==> src/rtl/meduram_pkg.sv <==
// Shared definitions for the multi-agent BRAM wrapper: bank id sizing used by
// the bank accounter and the read switch.
package meduram_pkg;

   localparam int DEFAULT_NB_WRAGENT = 2;

   function automatic int sel_width(input int n);
      return (n == 1) ? 1 : $clog2(n);
   endfunction

   typedef logic [sel_width(DEFAULT_NB_WRAGENT)-1:0] bank_id_t;

endpackage

==> src/rtl/bank_accounter_wr_prio_encoder.sv <==
// Matches all write agents against one target address and reports whether any
// hit, together with the highest-index hitting agent.
module wr_prio_encoder #(
   parameter int NB_WRAGENT   = 2,
   parameter int ADDR_WIDTH   = 8,
   parameter int SELECT_WIDTH = 1
) (
   input  logic [NB_WRAGENT-1:0]            wren,
   input  logic [NB_WRAGENT*ADDR_WIDTH-1:0] wraddr,
   input  logic [ADDR_WIDTH-1:0]            target,
   output logic                             hit,
   output logic [SELECT_WIDTH-1:0]          id
);

   // later agents overwrite earlier ones, so the highest index wins
   always_comb begin
      hit = 1'b0;
      id  = {SELECT_WIDTH{1'b0}};
      for (int i = 0; i < NB_WRAGENT; i++) begin
         if (wren[i] && (wraddr[ADDR_WIDTH*i +: ADDR_WIDTH] == target)) begin
            hit = 1'b1;
            id  = SELECT_WIDTH'(i);
         end else begin
            hit = hit;
         end
      end
   end

endmodule

==> src/rtl/bank_accounter.sv <==
// Per-address ownership table: records which write agent (bank) last wrote each
// address and serves the bank selector to the read agents.
module bank_accounter
   import meduram_pkg::*;
#(
   parameter int ADDR_WIDTH   = 8,
   parameter int NB_WRAGENT   = 2,
   parameter int NB_RDAGENT   = 2,
   parameter int SELECT_WIDTH = sel_width(NB_WRAGENT),
   parameter int CNT_WIDTH    = 16
) (
   input  logic                               aclk,
   input  logic                               areset,
   input  logic [NB_WRAGENT-1:0]              wren,
   input  logic [NB_WRAGENT*ADDR_WIDTH-1:0]   wraddr,
   input  logic [NB_RDAGENT-1:0]              rden,
   input  logic [NB_RDAGENT*ADDR_WIDTH-1:0]   rdaddr,
   output logic [NB_RDAGENT*SELECT_WIDTH-1:0] rdselect,
   output logic                               wrcollision,
   output logic [CNT_WIDTH-1:0]               collision_cnt,
   input  logic                               clr_stats
);

   localparam int ENTRIES = 2 ** ADDR_WIDTH;

   logic [SELECT_WIDTH-1:0] entry_r [ENTRIES];
   logic                    hit_s   [ENTRIES];
   logic [SELECT_WIDTH-1:0] id_s    [ENTRIES];
   logic                    coll_s;

   for (genvar a = 0; a < ENTRIES; a++) begin : g_entry
      wr_prio_encoder #(
         .NB_WRAGENT  (NB_WRAGENT),
         .ADDR_WIDTH  (ADDR_WIDTH),
         .SELECT_WIDTH(SELECT_WIDTH)
      ) u_enc (
         .wren  (wren),
         .wraddr(wraddr),
         .target(ADDR_WIDTH'(a)),
         .hit   (hit_s[a]),
         .id    (id_s[a])
      );
   end

   // ownership table; kept in flops so reset can clear every entry at once
   always_ff @(posedge aclk or posedge areset) begin
      if (areset) begin
         for (int a = 0; a < ENTRIES; a++) begin
            entry_r[a] <= {SELECT_WIDTH{1'b0}};
         end
      end else begin
         for (int a = 0; a < ENTRIES; a++) begin
            if (hit_s[a]) begin
               entry_r[a] <= id_s[a];
            end
         end
      end
   end

   // zero-latency lookup; a same-cycle write is not forwarded (read-before-write)
   always_comb begin
      rdselect = {(NB_RDAGENT*SELECT_WIDTH){1'b0}};
      for (int j = 0; j < NB_RDAGENT; j++) begin
         if (rden[j]) begin
            rdselect[SELECT_WIDTH*j +: SELECT_WIDTH] = entry_r[rdaddr[ADDR_WIDTH*j +: ADDR_WIDTH]];
         end else begin
            rdselect[SELECT_WIDTH*j +: SELECT_WIDTH] = {SELECT_WIDTH{1'b0}};
         end
      end
   end

   // any pair of agents writing the same address this cycle
   always_comb begin
      coll_s = 1'b0;
      for (int i = 0; i < NB_WRAGENT; i++) begin
         for (int k = i + 1; k < NB_WRAGENT; k++) begin
            if (wren[i] && wren[k] &&
                (wraddr[ADDR_WIDTH*i +: ADDR_WIDTH] == wraddr[ADDR_WIDTH*k +: ADDR_WIDTH])) begin
               coll_s = 1'b1;
            end else begin
               coll_s = coll_s;
            end
         end
      end
   end

   // collision pulse and saturating statistics; clear beats increment
   always_ff @(posedge aclk or posedge areset) begin
      if (areset) begin
         wrcollision   <= 1'b0;
         collision_cnt <= {CNT_WIDTH{1'b0}};
      end else begin
         wrcollision <= coll_s;
         if (clr_stats) begin
            collision_cnt <= {CNT_WIDTH{1'b0}};
         end else if (coll_s && (collision_cnt != {CNT_WIDTH{1'b1}})) begin
            collision_cnt <= collision_cnt + {{(CNT_WIDTH-1){1'b0}}, 1'b1};
         end
      end
   end

endmodule

==> config.mk <==
export PLATFORM = asap7
export DESIGN_NAME = bank_accounter
export DESIGN_NICKNAME = d
export VERILOG_FILES = /design/src/rtl/meduram_pkg.sv /design/src/rtl/bank_accounter_wr_prio_encoder.sv /design/src/rtl/bank_accounter.sv
export SDC_FILE = /design/constraint.sdc
export NUM_CORES = 1
export LEC_CHECK = 0
export BUFFER_PORTS_ARGS = -buffer_cell BUFx4_ASAP7_75t_R
export CAP_MARGIN = 5
export CORE_ASPECT_RATIO = 0.5
export CORE_MARGIN = 1.2
export CORE_UTILIZATION = 55
export CORNER = BC
export CTS_BUF_LIST = BUFx16f_ASAP7_75t_R
export CTS_CLUSTER_SIZE = 14
export DETAILED_ROUTE_END_ITERATION = 16
export MAX_ROUTING_LAYER = M5
export PLACE_DENSITY = 0.85
export SKIP_CTS_REPAIR_TIMING = 1
export SLEW_MARGIN = 40
export SYNTH_ARGS = -nofsm -noshare
export SYNTH_HDL_FRONTEND = slang
export SYNTH_SLANG_ARGS = --single-unit
==> constraint.sdc <==
# times in ps, capacitances in fF
create_clock -name aclk -period 950 [get_ports aclk]
set_input_delay 190 -clock aclk [delete_from_list [all_inputs] [get_ports aclk]]
set_output_delay 190 -clock aclk [all_outputs]
set_load 10 [all_outputs]
# ---- Word-level counts from Yosys, hierarchy flattened
# Cells that the tools add are included.
dict set report classes {
  magnitude_cmp 2
  muxes 779
  n_eq_ne 512
  n_reduce_logical 518
  add_sub_neg 1
  bitwise 2
}
# op n
set ops {}
lappend ops {{$eq A8 B8 Y1 const B} 256}
lappend ops {{$eq A8 B7 Y1 const B} 128}
lappend ops {{$mux W1} 775}
lappend ops {{$logic_and A1 B1 Y1} 515}
lappend ops {{$eq A8 B6 Y1 const B} 64}
lappend ops {{$eq A8 B5 Y1 const B} 32}
lappend ops {{$eq A8 B4 Y1 const B} 16}
lappend ops {{$eq A8 B3 Y1 const B} 8}
lappend ops {{$eq A8 B2 Y1 const B} 4}
lappend ops {{$mux W16} 2}
lappend ops {{$ge A9 B9 Y1 const B} 2}
lappend ops {{$not A8 Y9} 2}
lappend ops {{$add A16 B1 Y16 const B} 1}
lappend ops {{$bmux W1 S8} 2}
lappend ops {{$eq A8 B1 Y1 const B} 2}
lappend ops {{$logic_not A8 Y1} 2}
lappend ops {{$ne A16 B16 Y1 const B} 1}
lappend ops {{$eq A8 B8 Y1} 1}
lappend ops {{$reduce_bool A2 Y1} 1}
dict set report totals {
  in_bits 39
  wordCells 2072
  register_bits 273
}

# ---- Longest topological paths before layout
# Gate-level depths: netlist of the first run.
dict set report depth {
  word_depth 6
  depth_mapped 11
}

# ---- Modules after synthesis
# A second synthesis of the first run with hierarchy kept.
dict set report unflattened {
  cells_unflattened 8748
  area_unflattened_um2 1153.161
}
# module instances seq_area_each_um2 area_each_um2 cells_each
set by_module_without_submodules {}
lappend by_module_without_submodules {wr_prio_encoder 256 0.000 3.485 26}
lappend by_module_without_submodules {bank_accounter 1 103.489 261.099 2092}

# ---- Worst setup path before layout of the first run
# No wires, ideal clock.
dict set report synth_path {
  path_type {input port to output port}
  start {input port rdaddr[0]}
  end {output port rdselect[0]}
  arrival_ps 413.2
  path_buffers 4
  cell_stages 11
  path_slack_ps 346.8
  t_required_ps 760.0
  cell_sequence {BUFx2 > BUFx3 > BUFx2 > BUFx3 > NOR2x1 > AO21x1 > AO221x1 > OA221x2 > AOI21x1 > AOI211x1 > AO21x1}
}
dict set report synth_via {
  elab_chain_len 5
}
# item line
set synth_lines {}
lappend synth_lines {{start: declaration} bank_accounter.sv:17} ;# input logic [NB_RDAGENT*ADDR_WIDTH-1:0] rdaddr,
lappend synth_lines {{$not A8 Y9 (implied by the code)} bank_accounter.sv:65} ;# rdselect[SELECT_WIDTH*j +: SELECT_WIDTH] = entry_r[rdaddr[ADDR_WIDTH*j +: ADDR_WIDTH]];
lappend synth_lines {{$bmux W1 S8} bank_accounter.sv:65}
lappend synth_lines {{$mux W1 (implied by the code) (2 in a row)} bank_accounter.sv:65}
lappend synth_lines {{$mux W1} bank_accounter.sv:64} ;# if (rden[j]) begin
lappend synth_lines {{end: declaration} bank_accounter.sv:18} ;# output logic [NB_RDAGENT*SELECT_WIDTH-1:0] rdselect,
# No other way between the ends. The select of a mux whose other input is x is not followed.

# ---- Worst setup path after layout of the first run
dict set report layout_path {
  start {input port rdaddr[8]}
  end {output port rdselect[1]}
}
# Same word-level chain as after synthesis.

==> metrics, run 1 <==
DP Wirelength=4643 um; syn_area_per_cell=0.1332 sq um; P_sw=343.6 uW; Area growth syn-to-layout=7.513%; R2R depth=7; initial DRC count=864; slowest stage cell, crit path=OA211x2; RSZ-0062 raised after global routing=no; gpl congestion=0.6888; TritonRoute pass-1 iters=4; Post-Synthesis Cells=2,019; FF-to-FF setup slack=680 ps; CP peak stage delay=50 ps; adder-cell share of the synthesized area=0%; commonest non-fill, non-tap cell in the layout=AO21x1; total negative slack=0 ps; # DRC=0; HP Class=reg -> reg; critical path class=in -> out; Worst Skew=4.549 ps; standard-cell rows=57; Max transition margin=37.13%; clock power share=34.7%; CTS tree=built; Worst-Skew Late Latency=60 ps; total track usage=18.55%; port bufs=57; leakage power=0.1598 uW; complex-gate fraction of the synthesized area=38.68%; number of global-route vias before repair=18,210; worst setup path start=rdaddr[8]; Int Power=766.0 uW; largest net degree at the start of global routing=104; first-pass GRT wire length=10,800 um; Die X=33.67 um; Post-synth ARST share=100.0%; Synth Flop Type=DFFASRHQNx1; Simple-Gate Fraction of Synth Area=13.69%; final global-route overflow total=0; Worst Max-Slew Pin Slew=201.2 ps; Hold Path End=collision_cnt[15]$_DFFE_PP0P_; Synth Register Bits=273; via count=21,450; Fin. Hold Viols=0; fin crit share=77.09%; ant diodes=0; die area=607.4 sq um; initial core utilization=55.99%; IO Count=58; CTS Buf Count=23; Max Cap Violations=0; fraction of layout cells with a size suffix above 1=20.38%; CTS Root Cell=BUFx16f; Startpoint Class=input pin; Routed WL=7384 um; Max VDD drop=1896 uV; r2r startpoint=collision_cnt[8]$_DFFE_PP0P_; sequential fraction of the synthesis area=38.48%; status=complete, no violations; Gate power share=24.0%; core area=480.4 sq um; Clk pin slew, worst setup/hold paths=9 ps; R2R Path End=collision_cnt[11]$_DFFE_PP0P_; synth warn=1; nets@finish=2,258; routed len/inst=3.127 um; PD cells=3838 nW/um^2; most frequent cells in the layout=AO21x1, DFFASRHQNx1, TIEHIx1, OAI21x1, NAND2x1; critical path endpoint category=primary output; clock buffer depth=3; Max Fclk=1.365 GHz; fin util=60.20%; Hold Startpoint=collision_cnt[15]$_DFFE_PP0P_; arrival time worst endpoint=542 ps; crit path time final=732.4 ps; Sw Share=30.96%; Setup violations, final=0; required time worst endpoint=760 ps; critical path, cell by cell=BUFx5 > BUFx6f > OA211x2 > OA21x2 > OA33x2 > AO21x1 > OA211x2 > AO21x1 > BUFx4; CP Max Fanout=79; number of distinct library cells after synthesis=39; H-tree Lvls=1; depth of the worst hold-timing path=1; Flop pwr share=41.3%; Post-Syn Area=269.0 sq um; vias per inst=9.085; CP top delay family=compound AO/OA/AOI/OAI gates; post-route antenna net violation count=0; CP bufs+invs=3; XOR/XNOR share of the synthesized area=0.9703%; Slew Viols, Final=0; die span in y=18.04 um; CTS sink cnt=273; main combinational cell family by area after synthesis=compound AO/OA/AOI/OAI gates
worst max-delay path by stage:
stage / cells after the start / endpoint / slack, ps
6_report: 9 / rdselect[1] / 218
5_1_grt: 10 / rdselect[1] / 231
4_1_cts: 9 / rdselect[0] / 260
3_5_place_dp: 9 / rdselect[0] / 261
3_3_place_gp: 9 / rdselect[0] / 257
2_1_floorplan: 1 / collision_cnt[0]$_DFFE_PP0P_ / 240
power by group through the flow:
| stage | logic [uW] | clock network [uW] | registers [uW] |
|---|---|---|---|
| detailed placement | 257 | 0 | 466 |
| global route | 274 | 397 | 460 |
| finish | 266 | 385 | 458 |
| floorplan | 230 | 0 | 475 |
| CTS | 257 | 383 | 459 |
| global placement | 253 | 0 | 465 |
sequential cells by signal, indices dropped and copies added (netlist names):
name	count
collision_cnt	16
entry_r	256
wrcollision	1
worst register-to-register path, stage delays in order, from the launching register on:
cell,delay [ps]
DFFASRHQNx1,50
OR5x1,30
OR3x2,22
NOR3x1,19
OR5x1,57
OR4x2,44
OAI21x1,10
OA211x2,20
layer usage:
layer | routed length [um] | part of all wire (%) | up-vias | GRT usage [%]
M2 | 2090 | 28 | 11620 | 32.31
M4 | 1602 | 22 | 191 | 6.365
M5 | 168 | 2.3 | 0 | 2.155
M1 | - | - | 7194 | -
M3 | 3522 | 48 | 2441 | 28.79
M7 | 0 | 0 | - | -
M6 | 0 | 0 | 0 | -
synth_stat cells (4+ instances only):
library cell | count | area share (%)
OR3x2 | 5 | 0.19
OA221x2 | 20 | 1.7
BUFx2 | 168 | 4.6
AO211x2 | 4 | 0.35
XOR2x2 | 6 | 0.36
DFFASRHQNx1 | 273 | 38
XNOR2x2 | 7 | 0.42
AO21x1 | 380 | 12
NOR2x1 | 109 | 3.5
OA33x2 | 14 | 0.76
AND4x1 | 4 | 0.15
AND3x1 | 32 | 1.0
INVx1 | 176 | 2.9
NAND2x1 | 182 | 5.9
OR4x1 | 11 | 0.42
BUFx3 | 12 | 0.39
OAI21x1 | 259 | 11
AOI211x1 | 6 | 0.39
AND2x2 | 43 | 1.4
OA21x2 | 73 | 2.8
OR2x2 | 5 | 0.16
OA211x2 | 152 | 6.6
OR3x1 | 6 | 0.20
BUFx6f | 5 | 0.27
AO221x1 | 40 | 2.2
logic make-up after synthesis:
| family | Yosys count |
|---|---|
| buffers and inverters | 363 |
| DFF | 273 |
| AOI/OAI and AO/OA | 955 |
| other | 1 |
| and+or+nand+nor | 411 |
| xor gates and xnor gates | 16 |
layout make-up:
type,instances,area (sq um)
Clock buffer,23,7.377
Clock inverter,1,0.1021
Fill cell,2402,191.2
Inverter,176,7.727
Multi-Input combinational cell,1382,143.5
Sequential cell,273,103.5
Tap cell,143,4.170
Tie cell,273,11.94
Timing Repair Buffer,90,10.89
stage by stage:
stage / instances / total power, uW / worst slack (ps) / area (sq um) / hold WS, ps
after global placement: 2317 / 718.1 / 256.9 / 278.1 / 43.69
after global routing: 2361 / 1131 / 231.3 / 289.2 / 46.96
final: 2361 / 1110 / 217.6 / 289.2 / 44.98
after CTS: 2349 / 1099 / 260.2 / 286.7 / 44.92
after detailed placement: 2325 / 722.2 / 260.9 / 279.2 / 44.74
after floorplan: 2291 / 704.9 / 239.6 / 280.9 / 41.37
No activity file was read; power rests on OpenSTA's default activity.
==> run 2: changes to the inputs <==
Clock period 950 ps to 730 ps, I/O delays scaled along.
==> run 2 against run 1 <==
Clock skew grew 0.29 ps. Clock power grew 30%. Setup slack lost 110 ps. Combinational power grew 29%.
==> metrics, run 2 (same netlist as run 1, synthesis figures left out) <==
status=complete, no violations; WHS=45.39 ps (+0.4078 ps); core area=480.4 sq um (unchanged); ant diodes=0 (unchanged); arrival time worst endpoint=476 ps (-66 ps); CTS Buf Count=23 (unchanged); Max VDD drop=3216 uV (+70%); Max Fclk=1.607 GHz; Flop pwr share=41.3% (about the same); P_sw=446.5 uW (+30%); standard-cell rows=57 (unchanged); required time worst endpoint=584 ps (-176 ps); CTS tree=built; TritonRoute pass-1 iters=5 (+1); # DRC=0 (unchanged); Worst Max-Slew Pin Slew=216.7 ps (+15.55 ps); critical path endpoint category=primary output; initial core utilization=55.99% (unchanged); first-pass GRT wire length=10,670 um (-1.2%); clock power share=34.8% (about the same); Max Cap Violations=0 (unchanged); total negative slack=0 ps (unchanged); Tot Pwr=1442 uW (+30%); H-tree Lvls=1 (unchanged); Sw Share=30.96% (about the same); nets@finish=2,261 (+0.13%); register area=103.5 sq um (unchanged); slowest stage cell, crit path=BUFx6f; most frequent cells in the layout=AO21x1, DFFASRHQNx1, TIEHIx1, OAI21x1, NAND2x1; initial DRC count=818 (-5.3%); # fillers=2,431 (+1.2%); die area=607.4 sq um (unchanged); Startpoint Class=input pin; critical path class=in -> out; port bufs=57 (unchanged); Area growth syn-to-layout=7.373%; Worst-Skew Late Latency=62 ps (+2 ps); CTS Root Cell=BUFx16f; Fin. Hold Viols=0 (unchanged); total track usage=18.28% (-0.28 points); Int Power=995.8 uW (+30%); IO Count=58 (unchanged); gpl congestion=0.6939 (+0.74%); number of global-route vias before repair=18,330 (+0.65%); Gate power share=23.8% (-0.2 points); CP top delay family=compound AO/OA/AOI/OAI gates; Layout Cells excl Fill=2,364 (+0.13%); vias per inst=9.104 (+0.21%); Slew Viols, Final=0 (unchanged); CP peak stage delay=52 ps (+2 ps); post-route antenna net violation count=0 (unchanged); routed len/inst=3.092 um (-1.1%); via count=21,520 (+0.34%); largest net degree at the start of global routing=97 (-6.7%); crit path time final=622.5 ps; Biggest register=entry_r; final global-route overflow total=0 (unchanged); clock buffer depth=3 (unchanged); Clk pin slew, worst setup/hold paths=11 ps (+2 ps); CP bufs+invs=3 (unchanged); Setup violations, final=0 (unchanged); max reg flops=256 (unchanged); leakage power=0.1593 uW (-0.33%); Routed WL=7309 um (-1.0%); Die X=33.67 um (unchanged); fin crit share=85.27%; CTS sink cnt=273 (unchanged); DP Wirelength=4668 um (+0.53%); Max transition margin=32.27% (-4.9 points); PD cells=4995 nW/um^2 (+30%); Worst Skew=4.837 ps (+0.2883 ps); Multi-input gate area=143.5 sq um (unchanged); critical path, cell by cell=BUFx5 > BUFx6f > OA211x2 > OA21x2 > OA221x2 > OA33x2 > AND5x1 > AO21x1 > BUFx4; commonest non-fill, non-tap cell in the layout=AO21x1; die span in y=18.04 um (unchanged); RSZ-0062 raised after global routing=no; biggest registers after layout=entry_r: 256 flops, collision_cnt: 16 flops, wrcollision: 1 flops; fraction of layout cells with a size suffix above 1=20.49% (+0.11 points); placed insts=2,329 (+0.17%); HP Class=reg -> reg; CP Max Fanout=67 (-15%)
==> run 2: area by class of cell <==
cell class / instances / area share [%]
tap: 143 / 1.444
sequential: 273 / 35.84
clock inverter: 1 / 0.03534
clock buffer: 23 / 2.555
multi-input combinational: 1382 / 49.68
tie: 273 / 4.135
timing repair buffer: 93 / 3.640
inverter: 176 / 2.676
==> run 2: worst register-to-register path, stage delays in order (launching register included) <==
cell         delay (ps)
DFFASRHQNx1          50
OR5x1                28
OR3x2                22
NOR3x1               20
OR5x1                56
OR4x2                44
OAI21x1              10
OA211x2              21
==> run 2: per-layer routing <==
| metal | GRT usage, % | part of all wire, % | wire, um | vias up |
|---|---|---|---|---|
| M7 | - | 0 | 0 | - |
| M5 | 2.369 | 2.9 | 213 | 0 |
| M4 | 5.394 | 22 | 1626 | 230 |
| M1 | - | - | - | 7200 |
| M6 | - | 0 | 0 | 0 |
| M2 | 33.37 | 29 | 2086 | 11620 |
| M3 | 27.58 | 46 | 3383 | 2475 |
==> run 2: power groups by stage <==
| stage | Clock, uW | Combinational (uW) | Sequential, uW |
|---|---|---|---|
| after global routing | 518 | 355 | 598 |
| after CTS | 500 | 335 | 596 |
| final | 502 | 344 | 596 |
| after floorplan | 0 | 299 | 618 |
| after detailed placement | 0 | 334 | 605 |
| after global placement | 0 | 330 | 604 |
==> run 2: final timing paths <==
kind | startpoint | endpoint | slack (ps) | cells after the start
min reg2reg | entry_r[114]$_DFFE_PP0P_ | entry_r[114]$_DFFE_PP0P_ | 45 | 1
max reg2reg | collision_cnt[7]$_DFFE_PP0P_ | collision_cnt[11]$_DFFE_PP0P_ | 463 | 7
max | rdaddr[8] | rdselect[1] | 108 | 9
min | entry_r[114]$_DFFE_PP0P_ | entry_r[114]$_DFFE_PP0P_ | 45 | 1
max in group asynchronous | areset | entry_r[221]$_DFFE_PP0P_ | 480 | 4
min in group asynchronous | areset | entry_r[33]$_DFFE_PP0P_ | 110 | 2
==> run 2: metrics by stage <==
step	setup slack, ps	instance area [sq um]	util [%]
detailed placement	141.6	279.5	58.19
finish	107.5	288.8	60.12
global route	124.3	288.8	60.12
CTS	142.4	287.0	59.75
floorplan	63.61	280.9	-
global placement	144.2	278.7	58.01
==> run 3: changes to the inputs <==
Settings changed: CAP_MARGIN 5 to not set, MAX_ROUTING_LAYER M5 to not set.
Clock period 730 ps to 580 ps, I/O delays scaled along.
==> run 3 against run 2 <==
Clock power increased by 26%. Clock skew shrank 0.96 ps. Sequential cell count did not move. Via count is 0.63% higher. Critical path depth stayed put. Critical path type unchanged. Highest routed layer is now M6. Combinational power up 27%. Utilization rose by 0.32 points. Setup slack got worse by 42 ps. Design area up 0.54%.
==> metrics, run 3 (same netlist as run 1, synthesis figures left out) <==
status=complete, no violations; CTS tree=built; port bufs=57 (unchanged); Layout Cells excl Fill=2,376 (+0.51%); total track usage=14.42% (-3.9 points); H-tree Lvls=1 (unchanged); standard-cell rows=57 (unchanged); Worst-Skew Late Latency=60 ps (-2 ps); number of global-route vias before repair=18,390 (+0.31%); max reg flops=256 (unchanged); biggest registers after layout=entry_r: 256 flops, collision_cnt: 16 flops, wrcollision: 1 flops; final global-route overflow total=0 (unchanged); first-pass GRT wire length=10,920 um (+2.3%); total negative slack=0 ps (unchanged); TritonRoute pass-1 iters=4 (-1); Flop pwr share=41.3% (about the same); leakage power=0.1608 uW (+0.95%); FF-to-FF setup slack=315 ps (-148 ps); Gate power share=24.0% (+0.2 points); Max Cap Violations=0 (unchanged); Hold Startpoint=collision_cnt[15]$_DFFE_PP0P_; Multi-input gate area=143.5 sq um (unchanged); Slew Viols, Final=0 (unchanged); depth of the worst hold-timing path=1 (unchanged); Area growth syn-to-layout=7.947%; Clk pin slew, worst setup/hold paths=10 ps (about the same); routed length on M4=1700 um (+4.6%); via count=21,660 (+0.63%); Biggest register=entry_r; CTS sink cnt=273 (unchanged); R2R Path End=collision_cnt[11]$_DFFE_PP0P_; Hold Path End=collision_cnt[15]$_DFFE_PP0P_; fraction of layout cells with a size suffix above 1=20.91% (+0.43 points); core area=480.4 sq um (unchanged); HP Class=reg -> reg; # fillers=2,297 (-5.5%); PD cells=6266 nW/um^2 (+25%); fin crit share=88.77%; M3 wire len=3454 um (+2.1%); most frequent cells in the layout=AO21x1, DFFASRHQNx1, TIEHIx1, OAI21x1, NAND2x1; largest net degree at the start of global routing=104 (+7.2%); die span in y=18.04 um (unchanged); routed len/inst=3.150 um (+1.9%); die area=607.4 sq um (unchanged); Startpoint Class=input pin; arrival time worst endpoint=399 ps (-78 ps); clock buffer depth=3 (unchanged); post-route antenna net violation count=0 (unchanged); Fin. Hold Viols=0 (unchanged); Worst Max-Slew Pin Slew=192.1 ps (-24.63 ps); Sw Share=31.04% (+0.082 points); Max VDD drop=3510 uV (+9.2%); gpl congestion=0.6367 (-8.2%); ant diodes=0 (unchanged); critical path class=in -> out; r2r startpoint=collision_cnt[7]$_DFFE_PP0P_; R2R depth=7 (unchanged); required time worst endpoint=464 ps (-120 ps); critical path endpoint category=primary output; CTS Root Cell=BUFx16f; # DRC=0 (unchanged); CTS Buf Count=23 (unchanged); Max transition margin=39.97% (+7.7 points); fin util=60.44% (+0.32 points); nets@finish=2,273 (+0.53%); Die X=33.67 um (unchanged); Setup violations, final=0 (unchanged); Worst Skew=3.874 ps (-0.9628 ps); register area=103.5 sq um (unchanged); placed insts=2,343 (+0.60%); vias per inst=9.115 (+0.12%); Routed WL=7484 um (+2.4%); commonest non-fill, non-tap cell in the layout=AO21x1; IO Count=58 (unchanged); CP Max Fanout=34 (-49%); RSZ-0062 raised after global routing=no; Max Fclk=1.942 GHz; Int Power=1254 uW (+26%); DP Wirelength=4811 um (+3.1%); crit path time final=514.9 ps; WL M2=2094 um (+0.38%); initial DRC count=742 (-9.3%); clock power share=34.7% (about the same); initial core utilization=55.99% (unchanged); P_sw=564.7 uW (+26%)
run 3: cell count changes in the layout (fill, tap and decap cells not counted):
| cell | previous run | this run |
|---|---|---|
| BUFx16f | 24 | 25 |
| BUFx3 | 13 | 20 |
| BUFx6f | 22 | 26 |
| INVx3 | 1 | 0 |
| INVx5 | 1 | 2 |
run 3: power by group through the flow:
stage	clock network (uW)	registers [uW]	logic (uW)
after floorplan	0	766	377
after global placement	0	762	417
after detailed placement	0	763	423
after CTS	629	751	424
after global routing	653	753	450
final	632	752	436
run 3: critical path: stages:
cell,delay (ps)
BUFx4,34
NOR2x1,54
BUFx3,37
OA211x2,32
OA33x2,31
AO211x2,18
AND5x1,18
AO21x1,18
BUFx4,26
run 3: layout make-up:
cell class	instances	share of cell area, %
clock buffer	23	2.541
clock inverter	1	0.03515
inverter	176	2.672
multi-input combinational	1382	49.41
sequential	273	35.65
tap	143	1.436
tie	273	4.113
timing repair buffer	105	4.143
run 3: worst max path at each step:
stage | slack, ps | endpoint | start
3_3_place_gp | 77 | rdselect[0] | rdaddr[2]
3_5_place_dp | 77 | rdselect[0] | rdaddr[2]
5_1_grt | 62 | rdselect[0] | rdaddr[2]
4_1_cts | 76 | rdselect[0] | rdaddr[2]
6_report | 65 | rdselect[0] | rdaddr[2]
2_1_floorplan | 125 | rdselect[0] | rdaddr[0]
run 3: stage by stage:
stage / worst slack [ps] / total power [uW] / cell area [sq um] / hold slack [ps]
after CTS: 75.82 / 1805 / 288.7 / 45.00
after detailed placement: 76.61 / 1186 / 281.2 / 44.78
after global placement: 77.27 / 1178 / 279.7 / 43.84
after floorplan: 124.8 / 1142 / 280.9 / 41.37
after global routing: 62.18 / 1856 / 290.3 / 47.48
final: 65.14 / 1819 / 290.3 / 45.08
run 3: metal layers:
metal | GRT usage, % | up-vias | part of all wire, %
M7 | 0 | - | 0
M2 | 33.24 | 11610 | 28
M6 | 0 | 0 | 0.094
M5 | 2.503 | 8 | 3.0
M3 | 28.42 | 2592 | 46
M1 | - | 7223 | -
M4 | 6.607 | 228 | 23
